<file path="src/rtl/instruction_fetch_if.sv">
// Instruction memory bus between the fetch stage (master) and instruction_mem (slave).
// The word on mem_inst is a combinational function of mem_adr; there is no handshake.
interface instruction_fetch_if #(
    parameter int ADDRESS_LEN = 8,
    parameter int WORD_LEN    = 32
);
    logic [ADDRESS_LEN-1:0] mem_adr;
    logic [WORD_LEN-1:0]    mem_inst;

    modport master (output mem_adr, input  mem_inst);
    modport slave  (input  mem_adr, output mem_inst);
endinterface

</file>
<file path="src/rtl/instruction_fetch.sv">
// MIPS fetch stage: owns the word-addressed PC, drives instruction memory, fills IF/ID.
// Optional macro FETCH_BOUND_EN stops fetching at the MEMORY_SIZE bound and adds the halted port.
module instruction_fetch #(
`ifdef FETCH_BOUND_EN
    parameter int                    MEMORY_SIZE = 200,
`endif
    parameter int                    ADDRESS_LEN = 8,
    parameter int                    WORD_LEN    = 32,
    parameter logic [ADDRESS_LEN-1:0] RESET_PC   = '0,
    parameter logic [WORD_LEN-1:0]    NOP_WORD   = 32'h0400_0000
) (
    input  logic                   clk,
    input  logic                   rst,
    input  logic                   stall,
    input  logic                   branch_taken,
    input  logic [ADDRESS_LEN-1:0] branch_target,
    instruction_fetch_if.master    mem,
    output logic [WORD_LEN-1:0]    if_id_inst,
    output logic [ADDRESS_LEN-1:0] if_id_pc_plus1,
`ifdef FETCH_BOUND_EN
    output logic                   halted,
`endif
    output logic                   if_id_valid
);

`ifdef FETCH_BOUND_EN
    localparam logic [ADDRESS_LEN:0]   MEM_SIZE_X = MEMORY_SIZE[ADDRESS_LEN:0];
    localparam logic [ADDRESS_LEN-1:0] LAST_ADR   = ADDRESS_LEN'(MEMORY_SIZE - 1);
`endif

    logic [ADDRESS_LEN-1:0] pc_p0;
    logic [ADDRESS_LEN-1:0] pc_plus1;

    assign pc_plus1    = pc_p0 + ADDRESS_LEN'(1);
    assign mem.mem_adr = pc_p0;

    // ---- PC (stage 0) -> IF/ID register (stage 1) ----
    always_ff @(posedge clk) begin
        if (rst) begin
            pc_p0          <= RESET_PC;
            if_id_inst     <= NOP_WORD;
            if_id_pc_plus1 <= '0;
            if_id_valid    <= 1'b0;
`ifdef FETCH_BOUND_EN
            halted         <= 1'b0;
`endif
        end else if (branch_taken) begin
            if_id_inst     <= NOP_WORD;
            if_id_pc_plus1 <= '0;
            if_id_valid    <= 1'b0;
`ifdef FETCH_BOUND_EN
            // An out-of-range target parks the PC where it is rather than fetching garbage.
            if ({1'b0, branch_target} < MEM_SIZE_X) begin
                pc_p0  <= branch_target;
                halted <= 1'b0;
            end else begin
                halted <= 1'b1;
            end
`else
            pc_p0          <= branch_target;
`endif
`ifdef FETCH_BOUND_EN
        end else if (halted) begin
            if_id_inst     <= NOP_WORD;
            if_id_pc_plus1 <= '0;
            if_id_valid    <= 1'b0;
`endif
        end else if (!stall) begin
            if_id_inst     <= mem.mem_inst;
            if_id_pc_plus1 <= pc_plus1;
            if_id_valid    <= 1'b1;
`ifdef FETCH_BOUND_EN
            // The last word is still delivered; the PC then stays on it.
            if (pc_p0 == LAST_ADR) begin
                halted <= 1'b1;
            end else begin
                pc_p0  <= pc_plus1;
            end
`else
            pc_p0          <= pc_plus1;
`endif
        end
    end

endmodule

</file>
<file path="src/flat_wrapper.sv">
// flat-port wrapper written by rule: the top's interface ports become plain ports
module instruction_fetch_flat 
#(

    parameter int                    ADDRESS_LEN = 8,
    parameter int                    WORD_LEN    = 32,
    parameter logic [ADDRESS_LEN-1:0] RESET_PC   = '0,
    parameter logic [WORD_LEN-1:0]    NOP_WORD   = 32'h0400_0000
)
  (clk, rst, stall, branch_taken, branch_target, if_id_inst, if_id_pc_plus1, if_id_valid, mem_mem_adr, mem_mem_inst);
  instruction_fetch_if #(.ADDRESS_LEN(ADDRESS_LEN), .WORD_LEN(WORD_LEN)) mem_i ();
  input  logic clk;
  input  logic rst;
  input  logic stall;
  input  logic branch_taken;
  input  logic [ADDRESS_LEN-1:0] branch_target;
  output logic [WORD_LEN-1:0] if_id_inst;
  output logic [ADDRESS_LEN-1:0] if_id_pc_plus1;
  output logic if_id_valid;
  output wire logic [$bits(mem_i.mem_adr)-1:0] mem_mem_adr;
  input wire logic [$bits(mem_i.mem_inst)-1:0] mem_mem_inst;
  assign mem_mem_adr = mem_i.mem_adr;
  assign mem_i.mem_inst = mem_mem_inst;
  instruction_fetch #(.ADDRESS_LEN(ADDRESS_LEN), .WORD_LEN(WORD_LEN), .RESET_PC(RESET_PC), .NOP_WORD(NOP_WORD)) u_core (.clk(clk), .rst(rst), .stall(stall), .branch_taken(branch_taken), .branch_target(branch_target), .mem(mem_i), .if_id_inst(if_id_inst), .if_id_pc_plus1(if_id_pc_plus1), .if_id_valid(if_id_valid));
endmodule
</file>
<file path="config.mk">
export PLATFORM = asap7
export DESIGN_NAME = instruction_fetch_flat
export DESIGN_NICKNAME = d
export VERILOG_FILES = /design/src/rtl/instruction_fetch_if.sv /design/src/rtl/instruction_fetch.sv /design/src/flat_wrapper.sv
export SDC_FILE = /design/constraint.sdc
export NUM_CORES = 1
export LEC_CHECK = 0
export BUFFER_PORTS_ARGS = -buffer_cell BUFx3_ASAP7_75t_R
export CAP_MARGIN = 20
export CORE_UTILIZATION = 50
export CORNER = BC
export DETAILED_ROUTE_END_ITERATION = 6
export PLACE_DENSITY = 0.88
export SYNTH_ARGS = -nofsm -noshare
export SYNTH_HDL_FRONTEND = slang
export SYNTH_SLANG_ARGS = --single-unit
</file>
<file path="constraint.sdc">
# times in ps, capacitances in fF
create_clock -name clk -period 232 [get_ports clk]
set_clock_uncertainty 20 [all_clocks]
set_input_delay 46.4 -clock clk [delete_from_list [all_inputs] [get_ports clk]]
set_output_delay 46.4 -clock clk [all_outputs]
set_load 10 [all_outputs]
</file>
<file path="asap7_excerpts/config.mk">
# Some lines of asap7/config.mk
# The design's config.mk overrides what is set with ?=.
export DONT_USE_CELLS          = *x1p*_ASAP7* *xp*_ASAP7*
export DONT_USE_CELLS          += SDF* ICG*
export PLACE_DENSITY ?= 0.60
export MIN_ROUTING_LAYER       ?= M2
export MIN_CLK_ROUTING_LAYER   ?= M4
export MAX_ROUTING_LAYER       ?= M7
</file>
<file path="asap7_excerpts/tech.lef">
# Some lines of asap7/lef/asap7_tech_1x_201209.lef
LAYER M2
  TYPE ROUTING ;
  DIRECTION HORIZONTAL ;
  WIDTH 0.018 ;
  PITCH 0.045 0.036 ;
END M2
LAYER M3
  TYPE ROUTING ;
  DIRECTION VERTICAL ;
  PITCH 0.036 ;
  WIDTH 0.018 ;
END M3
LAYER M4
  TYPE ROUTING ;
  DIRECTION HORIZONTAL ;
  PITCH 0.048 ;
  WIDTH 0.024 ;
END M4
LAYER M5
  TYPE ROUTING ;
  DIRECTION VERTICAL ;
  PITCH 0.048 ;
  WIDTH 0.024 ;
END M5
LAYER M6
  TYPE ROUTING ;
  DIRECTION HORIZONTAL ;
  PITCH 0.064 ;
  WIDTH 0.032 ;
END M6
LAYER M7
  TYPE ROUTING ;
  DIRECTION VERTICAL ;
  PITCH 0.064 ;
  WIDTH 0.032 ;
  TYPE ROUTING ;
  DIRECTION VERTICAL ;
END M7
# Some lines of asap7/lef/asap7sc7p5t_28_R_1x_220121a.lef
SITE asap7sc7p5t
  CLASS CORE ;
  SIZE 0.054 BY 0.270 ;
END asap7sc7p5t
</file>
<file path="asap7_excerpts/setRC.tcl">
# Some lines of asap7/setRC.tcl
# kohm/um and fF/um, for estimates until the routed wires are extracted.
set_layer_rc -layer M2 -resistance 4.62311E-02 -capacitance 1.84542E-01
set_layer_rc -layer M3 -resistance 3.63251E-02 -capacitance 1.53955E-01
set_layer_rc -layer M4 -resistance 2.03083E-02 -capacitance 1.89434E-01
set_layer_rc -layer M5 -resistance 1.93005E-02 -capacitance 1.71593E-01
set_layer_rc -layer M6 -resistance 1.18619E-02 -capacitance 1.76146E-01
set_layer_rc -layer M7 -resistance 1.25311E-02 -capacitance 1.47030E-01
set_wire_rc -signal -resistance 3.23151E-02 -capacitance 1.73323E-01
set_wire_rc -clock -resistance 5.13971E-02 -capacitance 1.44549E-01
</file>
<file path="asap7_excerpts/cells.lib">
/* Parts of the Liberty data used for synthesis and timing (excerpt, values as in the source).
   Cells: for some kinds of gate, the type with the most total area after synthesis of run 1. Some
   cells of the worst setup path after synthesis of run 1 are included. Some of that path's arcs
   have their delay table, with only the index points near the path's slews and loads. Of an arc's
   conditions, only those that set its delay on the path are kept. Units and nominal conditions, the
   same in each file, are given once. Everything else is left out. */
/* asap7/lib/NLDM/asap7sc7p5t_AO_RVT_FF_nldm_211120.lib.gz */
library (asap7sc7p5t_AO_RVT_FF_nldm_211120) {
  delay_model : table_lookup;
  capacitive_load_unit (1,ff);
  leakage_power_unit : "1pW";
  time_unit : "1ps";
  voltage_unit : "1V";
  input_threshold_pct_fall : 50;
  input_threshold_pct_rise : 50;
  nom_temperature : 0;
  nom_voltage : 0.77;
  output_threshold_pct_fall : 50;
  output_threshold_pct_rise : 50;
  slew_lower_threshold_pct_fall : 10;
  slew_lower_threshold_pct_rise : 10;
  slew_upper_threshold_pct_fall : 90;
  slew_upper_threshold_pct_rise : 90;
  operating_conditions (PVT_0P77V_0C) {
    process : 1;
    temperature : 0;
    voltage : 0.77;
  }
  lu_table_template (delay_template_7x7_x1) {
    variable_1 : input_net_transition;
    variable_2 : total_output_net_capacitance;
  }
  cell (AO21x1_ASAP7_75t_R) {
    area : 0.08748;
    pin (Y) {
      direction : output;
      function : "(A1 * A2) + (B)";
      timing () {
        related_pin : "A1";
        timing_sense : positive_unate;
        timing_type : combinational;
        cell_fall (delay_template_7x7_x1) {
          index_1 ("10, 20, 40");
          index_2 ("0.72, 1.44");
          values ( \
            "15.7496, 17.9323", \
            "18.6259, 20.8265", \
            "22.8343, 25.0844" \
          );
        }
      }
    }
    pin (A1) {
      direction : input;
      capacitance : 0.620008;
    }
    pin (A2) {
      direction : input;
      capacitance : 0.634173;
    }
    pin (B) {
      direction : input;
      capacitance : 0.634463;
    }
  }
}
/* asap7/lib/NLDM/asap7sc7p5t_INVBUF_RVT_FF_nldm_220122.lib.gz */
library (asap7sc7p5t_INVBUF_RVT_FF_nldm_211120) {
  lu_table_template (delay_template_7x7_x1) {
    variable_1 : input_net_transition;
    variable_2 : total_output_net_capacitance;
  }
  cell (BUFx2_ASAP7_75t_R) {
    area : 0.0729;
    leakage_power () {
      value : 86.9786;
    }
    pin (Y) {
      direction : output;
      function : "A";
    }
    pin (A) {
      direction : input;
      capacitance : 0.577042;
    }
  }
  cell (BUFx3_ASAP7_75t_R) {
    area : 0.08748;
    pin (Y) {
      direction : output;
      function : "A";
      timing () {
        related_pin : "A";
        timing_sense : positive_unate;
        timing_type : combinational;
        cell_fall (delay_template_7x7_x1) {
          index_1 ("5, 10, 20, 40");
          index_2 ("2.88, 5.76");
          values ( \
            "13.7857, 16.5021", \
            "15.4008, 18.1104", \
            "18.4813, 21.196", \
            "23.1935, 26.0286" \
          );
        }
      }
    }
    pin (A) {
      direction : input;
      capacitance : 0.693513;
    }
  }
  cell (INVx1_ASAP7_75t_R) {
    area : 0.04374;
    leakage_power () {
      value : 32.6162;
    }
    pin (Y) {
      direction : output;
      function : "!A";
    }
    pin (A) {
      direction : input;
      capacitance : 0.683716;
    }
  }
}
/* asap7/lib/NLDM/asap7sc7p5t_OA_RVT_FF_nldm_211120.lib.gz */
library (asap7sc7p5t_OA_RVT_FF_nldm_211120) {
  lu_table_template (delay_template_7x7_x1) {
    variable_1 : input_net_transition;
    variable_2 : total_output_net_capacitance;
  }
  cell (OA211x2_ASAP7_75t_R) {
    area : 0.11664;
    leakage_power () {
      value : 109.87;
    }
    pin (Y) {
      direction : output;
      function : "(A1 * B * C) + (A2 * B * C)";
      timing () {
        related_pin : "C";
        timing_sense : positive_unate;
        timing_type : combinational;
        when : "(A1 * A2 * B)";
        cell_fall (delay_template_7x7_x1) {
          index_1 ("5, 10");
          index_2 ("1.44, 2.88");
          values ( \
            "27.1437, 30.0481", \
            "28.6706, 31.5883" \
          );
        }
      }
    }
    pin (A1) {
      direction : input;
      capacitance : 0.541166;
    }
    pin (A2) {
      direction : input;
      capacitance : 0.570419;
    }
    pin (B) {
      direction : input;
      capacitance : 0.437017;
    }
    pin (C) {
      direction : input;
      capacitance : 0.447261;
    }
  }
}
/* asap7/lib/NLDM/asap7sc7p5t_SIMPLE_RVT_FF_nldm_211120.lib.gz */
library (asap7sc7p5t_SIMPLE_RVT_FF_nldm_250407) {
  lu_table_template (delay_template_7x7) {
    variable_1 : input_net_transition;
    variable_2 : total_output_net_capacitance;
  }
  cell (OR2x2_ASAP7_75t_R) {
    area : 0.08748;
    cell_leakage_power : 106.799;
    leakage_power () {
      value : 106.799;
    }
    pin (Y) {
      direction : output;
      function : "(A) + (B)";
    }
    pin (A) {
      direction : input;
      capacitance : 0.574119;
    }
    pin (B) {
      direction : input;
      capacitance : 0.572042;
    }
  }
  cell (OR3x1_ASAP7_75t_R) {
    area : 0.08748;
    pin (Y) {
      direction : output;
      function : "(A) + (B) + (C)";
      timing () {
        related_pin : "C";
        timing_sense : positive_unate;
        timing_type : combinational;
        cell_fall (delay_template_7x7) {
          index_1 ("10, 20, 40");
          index_2 ("1.44, 2.88");
          values ( \
            "23.1986, 27.4568", \
            "24.8895, 29.1497", \
            "27.5249, 31.9081" \
          );
        }
      }
    }
    pin (A) {
      direction : input;
      capacitance : 0.653695;
    }
    pin (B) {
      direction : input;
      capacitance : 0.613187;
    }
    pin (C) {
      direction : input;
      capacitance : 0.646268;
    }
  }
}
/* asap7/lib/NLDM/asap7sc7p5t_SEQ_RVT_FF_nldm_220123.lib */
library (asap7sc7p5t_SEQ_RVT_FF_nldm_220123) {
  lu_table_template (delay_template_7x7) {
    variable_1 : input_net_transition;
    variable_2 : total_output_net_capacitance;
  }
  cell (DFFHQNx1_ASAP7_75t_R) {
    area : 0.2916;
    leakage_power () {
      value : 150.698;
    }
    pin (QN) {
      direction : output;
      function : "IQN";
      timing () {
        related_pin : "CLK";
        timing_sense : non_unate;
        timing_type : rising_edge;
        cell_fall (delay_template_7x7) {
          index_1 ("5, 10");
          index_2 ("2.88, 5.76, 11.52");
          values ( \
            "41.5655, 50.4255, 65.2031", \
            "43.095, 51.954, 66.7169" \
          );
        }
      }
    }
    pin (CLK) {
      direction : input;
      capacitance : 0.52201;
    }
    pin (D) {
      direction : input;
      capacitance : 0.62135;
    }
    ff (IQN,IQNN) {
      clocked_on : "CLK";
      next_state : "!D";
    }
  }
}
</file>
# --- Cells and area after synthesis of run 1, for the excerpt's cell types ---
synth_cell_usage:
  columns: ["cell", "n", "area_um2"]
  rows:
  - ["DFFHQNx1", 49, 14.288]
  - ["OA211x2", 35, 4.082]
  - ["OR2x2", 32, 2.799]
  - ["INVx1", 54, 2.362]
  - ["BUFx2", 13, 0.948]
  - ["AO21x1", 8, 0.700]
  - ["OR3x1", 4, 0.350]
  - ["BUFx3", 1, 0.087]
  - ["types not in the excerpt (17)", 48, 5.176]
  - ["total", 244, 30.793]

# --- Cell delays on the worst setup path before layout of run 1 ---
# No wires, ideal clock.
synth_path_start:
  path_type: "flip-flop to flip-flop"
  launch_clock_arrival_ps: 0.0
synth_path_arcs:
  columns: ["cell", "arc", "edges", "input_slew_ps", "fanout", "load_fF", "cell_delay_ps", "t_out_ps"]
  rows:
  - ["DFFHQNx1", "CLK->QN", "rise->fall", 0.0, 7, 5.09, 46.8, 46.8]
  - ["OR5x1", "C->Y", "fall->fall", 35.1, 1, 0.69, 34.8, 81.7]
  - ["BUFx3", "A->Y", "fall->fall", 11.5, 6, 4.97, 17.8, 99.5]
  - ["OR3x1", "C->Y", "fall->fall", 11.6, 2, 2.31, 26.0, 125.5]
  - ["AO21x1", "A1->Y", "fall->fall", 16.7, 1, 0.44, 16.8, 142.4]
  - ["OA211x2", "C->Y", "fall->fall", 6.1, 1, 0.62, 25.8, 168.2]
synth_capture:
  arrival_ps: 168.2
  t_required_ps: 201.9
  slack_ps: 33.7

==> results.toml, run 1 <==
[sta]
final_max_slew_viol_count = 0
fmax_mhz = 4870
max_slew_margin = 0.814
hold_violations = 0
period_share = 0.885
setup_viol = 0
rsz0062_at_grt = "no"
fin_setup_tns_ps = 0
period_minus_slack_ps = 205
tightest_slew_ps = 59.6

[min_path]
hp-class = "input pin to register"

[clock_tree]
cts-htree-levels = 2
numClockSinks = 49
cts_tree = "done"
cts_buffer_depth = 2
numCtsBuffers = 5
clk_latency_ps = 41
cts.reportedPaths.clkPinSlew_ps = 30
root_buffer = "BUFx2"

[synthesis]
syn_nets = 288
syn-cell-area_um2 = 30.8
synthAdderAreaFrac = 0
syn_area_per_cell_um2 = 0.126
ys_seq_elements = 49
synth.distinct_cells = 25
synth_comb_area_leader = "compound AO/OA/AOI/OAI gates"
synth_compound_area_frac = 0.211
ys_seq_area_frac = 0.464
yosysWarnings = 1
synthCells = 244
synth_xor_area_frac = 0.0270
synthSimpleGateAreaFrac = 0.179

[floorplanning]
coreArea_um2 = 58.8
fp.dieH_um = 9.85
die_w_um = 9.85
initial_core_util = 0.524
die-area_um2 = 97.0
io_pins = 93
fp-row-count = 28

[drt]
via_per_inst = 6.14
first_pass_iters = 4
antenna_left = 0
vias = 2426
drc_errors = 0
drt_iter0_drc = 76
routedWlPerCell_um = 1.64
drt_wl_total_um = 649

[place]
numPortBuffers = 92
placed_cells = 383
dp_hpwl_um = 487
gp_congestion = 0.539
place_area_um2 = 39.8

[global_routing]
grt_usage = 0.0831
grt_start_max_net_pins = 43
gr-total-overflow = 0
grt_pass1_wl_um = 1050
grt_pass1_vias = 2253

[setup_path]
cp.arrival_ps = 139
cp.required_ps = 166
critPathLaunchType = "register"
critPathMaxFanout = 8
cp-end-kind = "primary output"
criticalPathCategory = "register to primary output"

[final_layout]
drive_above_1_share = 0.581
area_growth_pct = 33.0
nFillCells = 319
final_util = 0.697
num-nets-final = 382
stdcell_count = 395
final_cell_area_um2 = 41.0
antennaDiodeCount = 0

[pwr]
power.leakage_nw = 28.3
ir_worst_vdd_mv = 4.27
power.density_mw_per_mm2 = 16700

[run_status]
status = "finished, final reports clean"

[flow_run]
cap_violations = 0
## final timing paths
check                                           start                    end  slack [ps]  cells past startpoint
worst max-delay path            u_core.mem.mem_adr[0]         mem_mem_adr[0]          27                      3
worst min-delay path                              rst  u_core.if_id_inst[26]           3                      2
worst max register to register  u_core.mem.mem_adr[3]  u_core.mem.mem_adr[5]          34                      4
worst min register to register     u_core.if_id_valid     u_core.if_id_valid          27                      2
## where the power goes
| group | internal, W | leakage [nW] | switching (W) | total, W |
|---|---|---|---|---|
| Combinational | 0.0000751 | 19.7 | 0.0000936 | 0.000169 |
| Clock | 0.0000793 | 0.620 | 0.0000984 | 0.000178 |
| Sequential | 0.000332 | 7.95 | 0.00000604 | 0.000338 |
## registers in the layout (all words and copies together) (netlist names)
| name | cells |
|---|---|
| u_core.if_id_valid | 1 |
| u_core.if_id_pc_plus1 | 8 |
| u_core.mem.mem_adr | 8 |
| u_core.if_id_inst | 32 |
## placed cells by master, fill, tap and decap left out, drive strengths merged, types with 5 or more instances in the layout
master | netlist | final
AND2 | 10 | 10
AND3 | 7 | 7
AO21 | 8 | 8
AO32 | 5 | 5
BUF | 16 | 111
DFFHQN | 49 | 49
INV | 54 | 54
NAND2 | 5 | 5
OA21 | 5 | 5
OA211 | 35 | 35
OR2 | 32 | 32
OR3 | 5 | 5
## repair_timing
item                      in CTS  in global routing
setup buffers                  0                  0
hold buffers                   2                  2
hold endpoints to repair       2                  2
gates resized for setup        0                  0
## per-stage QoR
step,worst slack (ps),hold slack (ps),total power (W)
after floorplan,33.7,30.8,0.000468
after global placement,30.0,26.2,0.000517
after detailed placement,28.7,26.2,0.000518
after CTS,26.3,0.702,0.000687
after global routing,19.8,1.70,0.000701
final,26.6,2.96,0.000685
## per-layer routing
layer / vias to the layer above / wire length, um / global-route usage
M6: 0 / 0 / 0
M3: 188 / 281 / 0.147
M2: 1225 / 249 / 0.191
M7: - / 0 / 0
M1: 969 / - / -
M4: 44 / 81 / 0.0387
M5: 0 / 38 / 0.0334
## cell families after synthesis
| kind of cell | after synthesis |
|---|---|
| AO/OA/AOI/OAI | 58 |
| XOR/XNOR | 5 |
| buffers and inverters | 70 |
| flip-flops | 49 |
| AND/OR/NAND/NOR | 62 |
## critical path: stages, from the launching register on
cell,delay [ps]
DFFHQNx1,42
BUFx3,22
INVx1,11
BUFx3,22
## cells in the mapped netlist
cell | number | area [um^2]
BUFx6f | 1 | 0.146
BUFx3 | 1 | 0.0875
BUFx2 | 13 | 0.948
OR2x2 | 32 | 2.80
INVx1 | 54 | 2.36
OR3x1 | 4 | 0.350
AO32x1 | 5 | 0.583
OA21x2 | 5 | 0.510
AND2x2 | 10 | 0.875
AO21x1 | 8 | 0.700
NOR2x1 | 1 | 0.0875
XNOR2x1 | 2 | 0.350
BUFx4f | 1 | 0.117
OR3x4 | 1 | 0.131
OR4x1 | 1 | 0.102
XNOR2x2 | 2 | 0.321
NAND2x1 | 5 | 0.437
DFFHQNx1 | 49 | 14.3
AO22x1 | 1 | 0.131
OA211x2 | 35 | 4.08
XOR2x2 | 1 | 0.160
AND3x1 | 7 | 0.612
OAI21x1 | 3 | 0.350
OR5x1 | 1 | 0.117
AO221x1 | 1 | 0.146
## final cells by class
class                      count  area (um^2)  share of cell area
inverter                      54         2.36              0.0577
tap                           56         1.63              0.0399
timing repair buffer         103         9.01               0.220
clock buffer                   8        0.831              0.0203
sequential                    49         14.3               0.349
multi-input combinational    125         12.8               0.314
Power figures use the tool's default switching activity.
==> run 2: changes to the inputs <==
--- a/config.mk
+++ b/config.mk
@@ -9,7 +9,9 @@
 export CAP_MARGIN = 20
 export CORE_UTILIZATION = 50
 export CORNER = BC
+export CTS_CLUSTER_SIZE = 28
 export DETAILED_ROUTE_END_ITERATION = 6
+export MAX_ROUTING_LAYER = M5
 export PLACE_DENSITY = 0.88
 export SYNTH_ARGS = -nofsm -noshare
 export SYNTH_HDL_FRONTEND = slang
==> results.toml, run 2 (synthesized netlist as in run 1, its figures left out) <==
[floorplanning]
die_w_um = 9.85
fp.dieH_um = 9.85
coreArea_um2 = 58.8
fp-row-count = 28
die-area_um2 = 97.0
initial_core_util = 0.524
io_pins = 93

[flow_run]
cap_violations = 0

[final_layout]
area_growth_pct = 31.9
mostFrequentLayoutCells = "BUFx3, INVx1, DFFHQNx1, OA211x2, OR2x2"
num-nets-final = 381
multiInputGateArea_um2 = 12.8
final-seq-area_um2 = 14.3
top_register = "u_core.if_id_inst"
drive_above_1_share = 0.579
largest_reg_flops = 32
antennaDiodeCount = 0
nFillCells = 301
final_common_cell = "BUFx3"

[run_status]
status = "finished, final reports clean"

[clock_tree]
root_buffer = "BUFx2"
cts_buffer_depth = 2
numClockSinks = 49
clk_latency_ps = 40
cts-htree-levels = 2
numCtsBuffers = 5
cts.reportedPaths.clkPinSlew_ps = 29
cts_tree = "done"
post_cts_resized = 0

[place]
dp_hpwl_um = 487
numPortBuffers = 92
gp_congestion = 0.560
dp_slack_ps = 27.6

[global_routing]
grt_pass1_wl_um = 1030
globalRoutem2Util = 0.190
grt_util_m3 = 0.144
m4_usage = 0.0362
grt_usage = 0.106
grt_start_max_net_pins = 43
grt_pass1_vias = 2269
grt_busiest_layer = "M2"
gr-total-overflow = 0

[pwr]
ir_worst_vdd_mv = 3.36
power.density_mw_per_mm2 = 15900
power.leakage_nw = 28.0

[sta]
fin_setup_tns_ps = 0
worst_slack_ps = 27.9
setup_viol = 0
fmax_mhz = 4900
hold_violations = 0
period_minus_slack_ps = 204
period_share = 0.880
final_max_slew_viol_count = 0
rsz0062_at_grt = "no"
hold_ws_ps = 3.30
tightest_slew_ps = 69.3
max_slew_margin = 0.784

[min_path]
hp-class = "input pin to register"

[setup_path]
cp-end-kind = "primary output"
slowest_stage = "DFFHQNx1"
critPathMaxFanout = 5
crit_buf_inv = 2
criticalPathCategory = "register to primary output"
path_cells = "INVx1 > BUFx3"
max_stage_delay_ps = 54
critPathLaunchType = "register"
cp_top_family = "flip-flops"
cp.arrival_ps = 138
cp.required_ps = 166

[drt]
antenna_left = 0
drt_wl_total_um = 634
drc_errors = 0
first_pass_iters = 4
via_per_inst = 5.98
vias = 2351
drt_iter0_drc = 47
routedWlPerCell_um = 1.61
## run 2: timing repair
action | CTS | global route
setup buffers | 0 | 0
hold buffers | 2 | 1
endpoints found under the hold margin | 2 | 1
## run 2: worst reg2reg max path, stage delays in order, from the launching register on
cell and delay (ps):
DFFHQNx1 51, OR5x1 51, OR3x1 30, AO21x1 18
OA211x2 26
## run 2: final cells by class
type                       count  share of cell area
multi-input combinational    125               0.316
tap                           56              0.0402
clock buffer                   7              0.0136
sequential                    49               0.352
inverter                      54              0.0581
timing repair buffer         102               0.220
## run 2: worst paths after layout
kind                                             from                     to  slack [ps]  cells past startpoint
worst max-delay path            u_core.mem.mem_adr[5]         mem_mem_adr[5]          28                      2
worst min register to register     u_core.if_id_valid     u_core.if_id_valid          27                      2
worst min-delay path                              rst  u_core.if_id_inst[26]           3                      2
worst max register to register  u_core.mem.mem_adr[3]  u_core.mem.mem_adr[5]          35                      4
## run 2: where the power goes
group | total, W | switching [W] | leakage (nW) | internal [W]
sequential | 0.000339 | 0.00000624 | 7.95 | 0.000332
combinational | 0.000168 | 0.0000928 | 19.7 | 0.0000749
clock | 0.000139 | 0.0000937 | 0.348 | 0.0000452
## run 2: per-layer routing
| metal | vias up | wire, um | part of all wire |
|---|---|---|---|
| M1 | 965 | - | - |
| M2 | 1154 | 247 | 0.39 |
| M3 | 185 | 272 | 0.43 |
| M4 | 47 | 79 | 0.12 |
| M5 | 0 | 35 | 0.055 |
| M6 | 0 | 0 | 0 |
| M7 | - | 0 | 0 |
## run 2: stage by stage
step / std cells / power, W / util / instance area (um^2)
finish: 393 / 0.000645 / 0.691 / 40.6
global route: 393 / 0.000663 / 0.691 / 40.6
CTS: 392 / 0.000650 / 0.690 / 40.5
detailed placement: 383 / 0.000518 / 0.678 / 39.8
global placement: 383 / 0.000517 / 0.678 / 39.8
floorplan: 244 / 0.000468 / - / 30.8
==> run 3: changes to the inputs <==
--- a/config.mk
+++ b/config.mk
@@ -12,7 +12,7 @@
 export CTS_CLUSTER_SIZE = 28
 export DETAILED_ROUTE_END_ITERATION = 6
 export MAX_ROUTING_LAYER = M5
-export PLACE_DENSITY = 0.88
+export PLACE_DENSITY_LB_ADDON = 0.08
 export SYNTH_ARGS = -nofsm -noshare
 export SYNTH_HDL_FRONTEND = slang
 export SYNTH_SLANG_ARGS = --single-unit
==> results.toml, run 3 (synthesized netlist as in run 1, its figures left out) <==
[run_status]
status = "finished, final reports clean"

[clock_tree]
cts_tree = "done"
cts_setup_buffers = 0
numCtsBuffers = 5
cts-htree-levels = 2
clk_latency_ps = 42
root_buffer = "BUFx2"
numClockSinks = 49
cts.hold.buffers_added = 3
cts_buffer_depth = 2
cts.reportedPaths.clkPinSlew_ps = 31
post_cts_resized = 0

[pwr]
power.leakage_nw = 28.6
power.density_mw_per_mm2 = 17300
power_w = 0.000713
ir_worst_vdd_mv = 5.05

[place]
numPortBuffers = 92
dp_hpwl_um = 467
place_area_um2 = 39.9
gp_congestion = 0.568

[drt]
drt_iter0_drc = 44
drc_errors = 0
antenna_left = 0
via_per_inst = 5.85
vias = 2329
routedWlPerCell_um = 1.58
drt_wl_total_um = 629
first_pass_iters = 3

[flow_run]
cap_violations = 0

[floorplanning]
die-area_um2 = 97.0
die_w_um = 9.85
fp-row-count = 28
coreArea_um2 = 58.8
initial_core_util = 0.524
io_pins = 93
fp.dieH_um = 9.85

[global_routing]
grt_util_m3 = 0.149
m4_usage = 0.0325
grt_busiest_layer = "M2"
grt_start_max_net_pins = 34
grt_pass1_wl_um = 1040
grt_pass1_vias = 2322
grt_usage = 0.107
globalRoutem2Util = 0.183
gr-total-overflow = 0

[final_layout]
area_growth_pct = 34.1
largest_reg_flops = 32
final_cell_area_um2 = 41.3
multiInputGateArea_um2 = 12.8
top_register = "u_core.if_id_inst"
num-nets-final = 385
mostFrequentLayoutCells = "BUFx3, INVx1, DFFHQNx1, OA211x2, OR2x2"
final_common_cell = "BUFx3"
drive_above_1_share = 0.585
final-seq-area_um2 = 14.3
antennaDiodeCount = 0
nFillCells = 328

[setup_path]
criticalPathCategory = "register to primary output"
endpoint = "mem_mem_adr[0]"
reg2reg_to = "u_core.mem.mem_adr[5]"
setup.worst_path.start = "u_core.mem.mem_adr[0]"
critPathLaunchType = "register"
cp.required_ps = 166
critPathMaxFanout = 8
cp-end-kind = "primary output"
cp.arrival_ps = 139
rr_startpoint = "u_core.mem.mem_adr[3]"
reg2regPathDepth = 4
r2r_slack_ps = 35

[sta]
max_slew_margin = 0.829
hold_violations = 0
rsz0062_at_grt = "no"
fin_setup_tns_ps = 0
final_max_slew_viol_count = 0
fmax_mhz = 4870
tightest_slew_ps = 54.8
setup_viol = 0
period_share = 0.885
period_minus_slack_ps = 205

[min_path]
hp-class = "input pin to register"
run 3: final cells by class:
cell class              count  share of cell area
clock buffers               7              0.0222
clock inverters             1             0.00176
inverters                  54              0.0572
multi-input cells         125               0.311
flip-flops and latches     49               0.346
well taps                  56              0.0395
repair buffers            106               0.222
run 3: critical path: stages, from the launching register on:
cell      delay [ps]
DFFHQNx1          42
BUFx3             21
INVx1             11
BUFx3             22
run 3: worst min-delay path by stage:
stage / to / start / slack (ps) / cells past startpoint
2_1_floorplan: u_core.mem.mem_adr[6] / branch_target[6] / 31 / 1
3_3_place_gp: u_core.if_id_valid / u_core.if_id_valid / 26 / 2
3_5_place_dp: u_core.if_id_valid / u_core.if_id_valid / 26 / 2
4_1_cts: u_core.mem.mem_adr[0] / branch_target[0] / 0.001 / 2
5_1_grt: u_core.mem.mem_adr[6] / branch_target[6] / 3 / 3
6_report: u_core.mem.mem_adr[4] / branch_target[4] / 5 / 3
run 3: per-layer routing:
metal / share of wire / wire length [um]
M3: 0.44 / 279
M5: 0.072 / 45
M6: 0 / 0
M2: 0.40 / 253
M7: 0 / 0
M4: 0.081 / 51
run 3: where the power goes:
group	switching [W]	total [W]	leakage, nW	internal, W
sequential	0.00000610	0.000339	7.95	0.000333
clock	0.000106	0.000206	0.810	0.0000998
combinational	0.0000930	0.000169	19.9	0.0000756
run 3: stage by stage:
stage / std cells / hold slack, ps / util / worst slack (ps)
3_3_place_gp: 384 / 25.9 / 0.678 / 30.1
2_1_floorplan: 244 / 30.8 / - / 33.7
5_1_grt: 398 / 3.09 / 0.703 / 18.7
3_5_place_dp: 384 / 26.1 / 0.678 / 27.7
6_report: 398 / 5.25 / 0.703 / 26.6
4_1_cts: 395 / 0.00121 / 0.699 / 25.8
